<file path="src/rtl/ref_sample_buffer_pkg.sv">
// Shared definitions for the reference sample buffer: FSM state encoding,
// default geometry and the substitution value used when no neighbour exists.
package ref_sample_buffer_pkg;

    localparam int REF_LEN_DEF = 33;
    localparam int PIX_W_DEF   = 8;

    // Mid-grey for a given sample width.
    function automatic int dc_fill(input int w);
        return 1 << (w - 1);
    endfunction

    localparam int DC_FILL = dc_fill(PIX_W_DEF);

    typedef enum logic [2:0] {
        ST_IDLE,
        ST_LOAD_TOP,
        ST_LOAD_LEFT,
        ST_SCAN,
        ST_FILL,
        ST_READY
    } state_e;

endpackage

</file>
<file path="src/rtl/ref_scan_map.sv">
// Maps a scan position k to an array side and index. Positions run from the
// bottom of the left column up to the corner, then along the top row.
module ref_scan_map #(
    parameter int REF_LEN = 33,
    parameter int KW      = $clog2(2 * REF_LEN - 1),
    parameter int IW      = $clog2(REF_LEN)
) (
    input  logic [KW-1:0] k_i,
    output logic          side_top_o,
    output logic [IW-1:0] idx_o
);

    localparam logic [KW-1:0] SPLIT = KW'(REF_LEN - 1);

    // Left column walked downwards-to-up (left[REF_LEN-1]..left[1]), then top[0..REF_LEN-1].
    always_comb begin
        if (k_i < SPLIT) begin
            side_top_o = 1'b0;
            idx_o      = IW'(SPLIT - k_i);
        end else begin
            side_top_o = 1'b1;
            idx_o      = IW'(k_i - SPLIT);
        end
    end

endmodule

</file>
<file path="src/rtl/ref_sample_buffer.sv">
// Reference sample buffer: loads top and left neighbour rows, substitutes
// unavailable samples by propagating the nearest available one along the scan
// order, then serves single-cycle-latency reads.
module ref_sample_buffer
    import ref_sample_buffer_pkg::*;
#(
    parameter int REF_LEN = REF_LEN_DEF,
    parameter int PIX_W   = PIX_W_DEF
) (
    input  logic             clk,
    input  logic             rst_n,
    input  logic             load_start,
    input  logic             load_valid,
    input  logic [PIX_W-1:0] load_data,
    input  logic             load_avail,
    input  logic [7:0]       rd_addr,
    input  logic             en_top,
    input  logic             en_left,
    output logic [PIX_W-1:0] ref_pixel,
    output logic             ref_valid,
    output logic             ready,
    output logic             busy
);

    localparam int IW = $clog2(REF_LEN);
    localparam int KW = $clog2(2 * REF_LEN - 1);
    localparam logic [IW-1:0]    LAST_CNT = IW'(REF_LEN - 1);
    localparam logic [KW-1:0]    LAST_K   = KW'(2 * REF_LEN - 2);
    localparam logic [7:0]       RD_LAST  = 8'(REF_LEN - 1);
    localparam logic [PIX_W-1:0] DC_VAL   = PIX_W'(dc_fill(PIX_W));

    state_e             state_q;
    logic [IW-1:0]      cnt_q;
    logic [KW-1:0]      k_q;
    logic               found_q;
    logic [PIX_W-1:0]   fill_val_q;
    logic [REF_LEN-1:0] avail_top_q;
    logic [REF_LEN-1:0] avail_left_q;
    logic               ready_q;
    logic               busy_q;
    logic [PIX_W-1:0]   ref_pixel_q;
    logic               ref_valid_q;

    // Sample storage carries no reset; contents persist across reloads.
    logic [PIX_W-1:0]   top_q  [REF_LEN];
    logic [PIX_W-1:0]   left_q [REF_LEN];

    logic               map_top;
    logic [IW-1:0]      map_idx;
    logic               cur_avail;
    logic [PIX_W-1:0]   cur_sample;
    logic               top_we;
    logic               left_we;
    logic               corner_we;
    logic [IW-1:0]      wr_idx;
    logic [PIX_W-1:0]   wr_data;
    logic [IW-1:0]      rd_idx;

    // One mapper shared by SCAN and FILL, both driven from k_q.
    ref_scan_map #(
        .REF_LEN (REF_LEN),
        .KW      (KW),
        .IW      (IW)
    ) u_scan_map (
        .k_i        (k_q),
        .side_top_o (map_top),
        .idx_o      (map_idx)
    );

    assign cur_avail  = map_top ? avail_top_q[map_idx] : avail_left_q[map_idx];
    assign cur_sample = map_top ? top_q[map_idx] : left_q[map_idx];
    assign rd_idx     = (rd_addr > RD_LAST) ? LAST_CNT : rd_addr[IW-1:0];

    assign ref_pixel = ref_pixel_q;
    assign ref_valid = ref_valid_q;
    assign ready     = ready_q;
    assign busy      = busy_q;

    // Array write strobes: load beats, substitution writes, and the corner copy.
    always_comb begin
        top_we    = 1'b0;
        left_we   = 1'b0;
        corner_we = 1'b0;
        wr_idx    = cnt_q;
        wr_data   = load_data;
        case (state_q)
            ST_LOAD_TOP:  top_we  = load_valid;
            // Beat for left[0] is swallowed; the corner lives in top[0].
            ST_LOAD_LEFT: left_we = load_valid && (cnt_q != '0);
            ST_FILL: begin
                wr_idx    = map_idx;
                wr_data   = fill_val_q;
                top_we    = !cur_avail && map_top;
                left_we   = !cur_avail && !map_top;
                corner_we = (k_q == LAST_K);
            end
            default: ;
        endcase
    end

    // Sample arrays; the corner copy targets left[0], which FILL never visits.
    always_ff @(posedge clk) begin
        if (top_we)    top_q[wr_idx]  <= wr_data;
        if (left_we)   left_q[wr_idx] <= wr_data;
        if (corner_we) left_q[0]      <= top_q[0];
    end

    // Control FSM with registered ready/busy.
    always_ff @(posedge clk or negedge rst_n) begin
        if (!rst_n) begin
            state_q      <= ST_IDLE;
            cnt_q        <= '0;
            k_q          <= '0;
            found_q      <= 1'b0;
            fill_val_q   <= '0;
            avail_top_q  <= '0;
            avail_left_q <= '0;
            ready_q      <= 1'b0;
            busy_q       <= 1'b0;
        end else begin
            case (state_q)
                ST_IDLE, ST_READY: begin
                    if (load_start) begin
                        state_q <= ST_LOAD_TOP;
                        cnt_q   <= '0;
                        found_q <= 1'b0;
                        ready_q <= 1'b0;
                        busy_q  <= 1'b1;
                    end
                end
                ST_LOAD_TOP: begin
                    if (load_valid) begin
                        avail_top_q[cnt_q] <= load_avail;
                        if (cnt_q == LAST_CNT) begin
                            cnt_q   <= '0;
                            state_q <= ST_LOAD_LEFT;
                        end else begin
                            cnt_q <= cnt_q + 1'b1;
                        end
                    end
                end
                ST_LOAD_LEFT: begin
                    if (load_valid) begin
                        if (cnt_q != '0) avail_left_q[cnt_q] <= load_avail;
                        if (cnt_q == LAST_CNT) begin
                            cnt_q   <= '0;
                            k_q     <= '0;
                            state_q <= ST_SCAN;
                        end else begin
                            cnt_q <= cnt_q + 1'b1;
                        end
                    end
                end
                ST_SCAN: begin
                    if (cur_avail && !found_q) begin
                        fill_val_q <= cur_sample;
                        found_q    <= 1'b1;
                        k_q        <= '0;
                        state_q    <= ST_FILL;
                    end else if (k_q == LAST_K) begin
                        fill_val_q <= DC_VAL;
                        k_q        <= '0;
                        state_q    <= ST_FILL;
                    end else begin
                        k_q <= k_q + 1'b1;
                    end
                end
                ST_FILL: begin
                    // Available samples become the new propagation value.
                    if (cur_avail) fill_val_q <= cur_sample;
                    if (k_q == LAST_K) begin
                        k_q     <= '0;
                        state_q <= ST_READY;
                        ready_q <= 1'b1;
                        busy_q  <= 1'b0;
                    end else begin
                        k_q <= k_q + 1'b1;
                    end
                end
                default: state_q <= ST_IDLE;
            endcase
        end
    end

    // Read port: served only in READY, top wins when both enables are set.
    always_ff @(posedge clk or negedge rst_n) begin
        if (!rst_n) begin
            ref_pixel_q <= '0;
            ref_valid_q <= 1'b0;
        end else if ((state_q == ST_READY) && (en_top || en_left)) begin
            ref_pixel_q <= en_top ? top_q[rd_idx] : left_q[rd_idx];
            ref_valid_q <= 1'b1;
        end else begin
            ref_valid_q <= 1'b0;
        end
    end

endmodule
</file>
<file path="config.mk">
export PLATFORM = asap7
export DESIGN_NAME = ref_sample_buffer
export DESIGN_NICKNAME = d
export VERILOG_FILES = /design/src/rtl/ref_sample_buffer_pkg.sv /design/src/rtl/ref_scan_map.sv /design/src/rtl/ref_sample_buffer.sv
export SDC_FILE = /design/constraint.sdc
export NUM_CORES = 1
export LEC_CHECK = 0
export ABC_AREA = 1
export BUFFER_PORTS_ARGS = -buffer_cell BUFx2_ASAP7_75t_R
export CORE_AREA = 2.5 2.5 37.4 37.6
export CORNER = BC
export DETAILED_ROUTE_END_ITERATION = 16
export DIE_AREA = 0 0 39.9 40.1
export PLACE_DENSITY = 0.73
export SLEW_MARGIN = 20
export SYNTH_ARGS = -nofsm -noshare
export SYNTH_HDL_FRONTEND = slang
export SYNTH_SLANG_ARGS = --single-unit
</file>
<file path="constraint.sdc">
# times in ps, capacitances in fF
create_clock -name clk -period 1070 [get_ports clk]
set_clock_uncertainty 15 [all_clocks]
set_input_delay 107 -clock clk [delete_from_list [all_inputs] [get_ports clk]]
set_output_delay 107 -clock clk [all_outputs]
set_load 2 [all_outputs]
</file>
==> results.md, run 1 <==
* Status: complete, but fails checks
* Violated checks: slew limit
* Routed WL at 18100 um
* Clock Path Buffers at 3
* Core area at 1210 sq um
* Post-synth top cells: NAND2x1 (725), OAI21x1 (662), INVx1 (628), AO21x1 (579), OA21x2 (552)
* Minimum clock period at 737 ps
* # IOs at 34
* Starting DRT DRC Count at 944
* # DRC at 0
* Synth cell types at 40
* Gr usage total at 13.0%
* Die area at 1600 sq um
* Die Span X at 39.9 um
* HPWL Detailed at 10800 um
* Setup crit start kind: flop
* Total Nets Final at 5320
* Leak at 433 nW
* CP most frequent cell: OAI21x1
* Layout fillers at 6357
* RSZ-0062 raised after global routing: no
* Pins over their slew limit at 20
* Largest net degree at the start of global routing at 117
* WS Path Type: reg -> reg
* Initial Util at 54.8%
* Ratio of cells with drive above 1 in the final layout at 17.1%
* Die Ht at 40.1 um
* Worst Path Arrival at 784 ps
* First-pass GRT wire length at 26200 um
* Relative slew margins at -9.14%
* Synth top area share at 23.2%
* Switching Share at 47.9%
* Layout Area Growth over Synthesis at 0.415%
* Clock sink count at 629
* Worst Path Max Fanout at 50
* CP Cell Sequence: INVx2 > BUFx3 > OA21x2 > NOR2x1 > OAI21x1 > NAND2x1 > OAI21x1 > NOR2x1 > OAI21x1 > OAI21x1 > NOR3x2 > OAI21x1 > BUFx3 > OAI21x1 > NAND2x1
* Hold Path Class: reg -> reg
* WL M4 at 2700 um
* Pre-antenna DRT Iters at 6
* Antenna Nets Post-Route at 0
* M2 wire length at 6080 um
* Gate power share at 60.2%
* WL/cell at 3.21 um
* Top post-synthesis cells by area: DFFHQNx1 (23%), OAI21x1 (12%), NAND3x1 (11%)
* GPL Wtd Cong at 0.613
* Final setup violation count at 0
* Syn Inst Count at 5550
* CTS HTree Levels at 2
* Post-synthesis sequential area ratio at 28.9%
* Pwr/cell area at 7470 nW/um^2
* Post-CTS sizing at 0
* F_max at 1360 MHz
* Finished Layout Cells at 5648
* Post-Syn Area per Cell at 0.120 sq um
* Synth warnings at 1
* Ys async rst share at 16.1%
* Critical Path RT at 1116 ps
* Diodes inserted at 0
* Slowest cell on crit path: DFFASRHQNx1
* Clk slew on worst S/H paths at 14 ps
* Internal power at 2.60 mW
* DR WL M3 at 8940 um
* Via-to-Cell Ratio at 8.83
* DR vias at 49900
* Reg power frac at 24.9%
* Setup Fix Bufs, Post-CTS at 0
* Most frequent cell after synthesis: NAND2x1
* Endpoint class of the critical path: flop
* Primary FF master, synth: DFFHQNx1
* Final Hold Viols at 0
* Setup TNS Final at 0 ps
* Sequential cell area at 192 sq um
* Post-CTS Hold Buffers at 0
* #FFs+latches synth at 629
* Vias in the first global route at 43200
* Clock power share at 15.0%
* Dpl cells at 5579
* Insertion delay to the later sink of the worst-skew pair at 82 ps
* Worst VDD drop at 0.00490 V
* Multi-input gate area at 404 sq um
* Overflow after GRT at 0
* Post-Syn Area at 664 sq um
* CTS tree: done
* Number of CTS-inserted buffers at 36
* Slew at the pin with the worst max-slew slack at 349 ps
* Tcrit/Tclk final at 68.9%
* # rows at 129
* Critical Path Max Stage Delay at 132 ps
* PortBufs at 33
* Clk root buf: BUFx8
* Yosys top cell by area: DFFHQNx1
* Net Switching at 2.39 mW
* Max cap viols at 0
* Highest Signal Layer: M7
routing by layer:
metal  up-vias  global-route usage [%]
M4         321                    3.50
M2       27700                    30.1
M5          18                    1.94
M1       17700                       -
M7           -                       0
M6           2                       0
M3        4157                    27.3
worst max-delay path: cells and delay by family (launching register included):
| family | cells | cell delay [ps] |
|---|---|---|
| AO/OA/AOI/OAI | 7 | 184 |
| buffers and inverters | 3 | 194 |
| flip-flops | 1 | 132 |
| AND/OR/NAND/NOR | 5 | 93 |
flip-flops by register name (all words and copies together) (netlist names), 6 cells and up:
name          count
avail_top_q      33
left_q          264
cnt_q             6
top_q           264
avail_left_q     32
k_q               7
ref_pixel         8
fill_val_q        8
cells by family (layout without fill, tap and decap cells):
kind of cell	after synthesis	count (layout)	synth area share, %
AOI/OAI and AO/OA	2053	2053	32.9
xor gates and xnor gates	9	9	0.217
other	1	101	0.00658
buffers and inverters	1146	821	10.3
DFF	629	629	28.9
and+or+nand+nor	1712	1712	27.6
layout make-up:
| class | count | share of cell area, % |
|---|---|---|
| Clock buffer | 53 | 2.18 |
| Inverter | 633 | 4.20 |
| Timing Repair Buffer | 122 | 1.89 |
| Tap cell | 323 | 1.41 |
| Clock inverter | 13 | 0.275 |
| Sequential cell | 629 | 28.8 |
| Multi-Input combinational cell | 3774 | 60.6 |
| Tie cell | 101 | 0.662 |
cells in the final DEF (no fill, tap or decap), types with 9 or more instances in the layout:
cell / count
BUFx6f: 23
DFFHQNx1: 528
AOI221x1: 25
INVx3: 9
OAI22x1: 27
OA21x2: 552
INVx2: 11
AOI211x1: 11
OAI21x1: 662
OA211x2: 24
AOI21x1: 121
AO221x1: 16
AND2x2: 95
AO32x1: 26
DFFASRHQNx1: 101
BUFx2: 34
INVx1: 618
NAND2x2: 13
BUFx3: 60
BUFx16f: 36
AO21x1: 579
NAND3x1: 443
TIEHIx1: 101
AND3x1: 103
NOR2x1: 314
NAND2x1: 723
worst paths after layout:
kind	from	endpoint	slack [ps]	cells past startpoint
setup / recovery	k_q[0]	top_q[19][6]	333	15
hold / removal	fill_val_q[6]	fill_val_q[6]	23	1
hold reg to reg	fill_val_q[6]	fill_val_q[6]	23	1
setup reg to reg	k_q[0]	top_q[19][6]	333	15
max in group asynchronous	rst_n	avail_left_q[27]	871	2
min in group asynchronous	rst_n	fill_val_q[0]	34	1
power by group through the flow:
stage / logic [mW] / registers (mW) / clock network (mW)
3_5_place_dp: 2.93 / 1.27 / 0
3_3_place_gp: 2.92 / 1.27 / 0
5_1_grt: 3.07 / 1.25 / 0.767
4_1_cts: 2.94 / 1.24 / 0.744
2_1_floorplan: 2.55 / 1.24 / 0
6_report: 3.00 / 1.24 / 0.746
through the flow:
| step | cell area, sq um | setup slack, ps | total power, mW | util (%) | hold WS, ps |
|---|---|---|---|---|---|
| finish | 667 | 333 | 4.99 | 55.0 | 22.7 |
| detailed placement | 650 | 334 | 4.20 | 53.6 | 22.8 |
| CTS | 666 | 373 | 4.92 | 54.9 | 22.9 |
| floorplan | 669 | 694 | 3.79 | - | 21.4 |
| global route | 667 | 331 | 5.08 | 55.0 | 23.6 |
| global placement | 649 | 339 | 4.19 | 53.5 | 22.6 |
No activity file was read; power rests on OpenSTA's default activity.
==> run 2: changes to the inputs <==
Settings changed: PLACE_DENSITY 0.73 to 0.76.
Clock period 1070 ps to 590 ps, I/O delays scaled along.
==> run 2 against run 1 <==
  * The run now ends clean
  * Final area is 0.53% higher
  * Maximum frequency increased by 35%
  * Global-route usage is 0.30 points lower
  * Register-to-register slack got worse by 290 ps
  * Critical path depth is 2 lower
  * Critical endpoint is now top_q[10][6]
==> results.md, run 2 (synthesized netlist as in run 1, its figures left out) <==
* Post-CTS Hold Buffers at 2
* Post-CTS sizing at 0
* Worst Path Max Fanout at 43
* WL/cell at 3.10 um
* Endpoint class of the critical path: flop
* GR M4 Demand/Resource at 3.36%
* Vias in the first global route at 43300
* Die area at 1600 sq um
* Placed Area at 655 sq um
* Starting DRT DRC Count at 1029
* Critical Path RT at 640 ps
* Pwr Total at 8.90 mW
* Ratio of cells with drive above 1 in the final layout at 17.8%
* Pre-antenna DRT Iters at 4
* CTS tree: done
* Final setup violation count at 0
* Overflow after GRT at 0
* Setup crit start kind: flop
* CTS HTree Levels at 2
* PortBufs at 33
* Status: finished clean
* Total Nets Final at 5366
* # DRC at 0
* Layout fillers at 6271
* Leak at 439 nW
* Minimum clock period at 546 ps
* Clk root buf: BUFx8
* Die Ht at 40.1 um
* Slew at the pin with the worst max-slew slack at 288 ps
* Most frequent cells in the layout: NAND2x1 (723), OAI21x1 (662), INVx1 (618), AO21x1 (579), OA21x2 (552)
* Gr usage total at 12.7%
* Largest net degree at the start of global routing at 119
* Via-to-Cell Ratio at 8.76
* Setup Fix Bufs, Post-CTS at 0
* Layout Area Growth over Synthesis at 0.950%
* Worst Path Arrival at 596 ps
* M2 usage at 29.2%
* Post-layout instance area at 671 sq um
* RSZ-0062 raised after global routing: no
* Antenna Nets Post-Route at 0
* Relative slew margins at 10.1%
* Final Hold Viols at 0
* Clk slew on worst S/H paths at 15 ps
* HPWL Detailed at 10800 um
* Place WS at 80.9 ps
* GR Util M3 at 26.6%
* Die Span X at 39.9 um
* Core area at 1210 sq um
* Worst VDD drop at 0.00874 V
* GPL Wtd Cong at 0.625
* Diodes inserted at 0
* Number of CTS-inserted buffers at 36
* Initial Util at 54.8%
* WS Path Type: reg -> reg
* Sequential cell area at 192 sq um
* F_max at 1830 MHz
* Largest registers: left_q x264, top_q x264, avail_top_q x33
* # IOs at 34
* Clock Path Buffers at 3
* Max cap viols at 0
* Most common cell after layout, fill and taps aside: NAND2x1
* Gr busiest metal: M2
* DR vias at 49900
* # rows at 129
* Pwr/cell area at 13300 nW/um^2
* Tcrit/Tclk final at 92.5%
* Pins over their slew limit at 0
* First-pass GRT wire length at 25700 um
* Routed WL at 17600 um
* Setup TNS Final at 0 ps
* Insertion delay to the later sink of the worst-skew pair at 79 ps
* Hold Path Class: in -> reg
* Setup ws final at 44.4 ps
* Clock sink count at 629
* Core Util, Final at 55.3%
* Multi-input gate area at 404 sq um
[run 2: worst max-delay path, stage by stage, from the launching register on]
cell,delay (ps)
DFFASRHQNx1,79
NAND2x2,45
OAI21x1,80
OA21x2,29
OA21x2,17
NOR2x1,8
OAI21x1,14
NAND2x1,9
OAI21x1,31
NOR3x2,46
OAI21x1,39
BUFx6f,33
OAI21x1,17
NAND2x1,14
[run 2: power by group]
| part | internal (mW) | total [mW] | leakage, nW | switching (mW) |
|---|---|---|---|---|
| clock network | 0.661 | 1.29 | 14.5 | 0.630 |
| logic | 1.90 | 5.39 | 327 | 3.49 |
| registers | 2.05 | 2.22 | 97.8 | 0.167 |
[run 2: final timing paths]
check | start | endpoint | slack (ps) | cells past startpoint
min in group asynchronous | rst_n | avail_top_q[6] | 8 | 2
max in group asynchronous | rst_n | fill_val_q[5] | 439 | 3
worst max-delay path | k_q[5] | top_q[10][6] | 44 | 13
worst max register to register | k_q[5] | top_q[10][6] | 44 | 13
worst min-delay path | load_start | busy | 7 | 5
worst min register to register | fill_val_q[7] | fill_val_q[7] | 23 | 1
[run 2: cell type report]
type                       instances  area share [%]
multi-input combinational       3774            60.3
sequential                       629            28.7
inverter                         633            4.18
timing repair buffer             168            2.59
clock buffer                      50            2.01
tap                              323            1.40
tie                              101           0.659
clock inverter                    14           0.237
[run 2: metrics by stage]
step,cells,hold WS (ps)
final,5692,6.94
after global routing,5692,2.43
after CTS,5690,0.982
after detailed placement,5624,22.9
after global placement,5623,22.5
after floorplan,5650,21.4
[run 2: layer usage]
metal,vias up,routed length [um]
M7,-,0
M6,2,20
M5,16,457
M4,337,2840
M3,4242,8690
M2,27400,5620
M1,17800,-
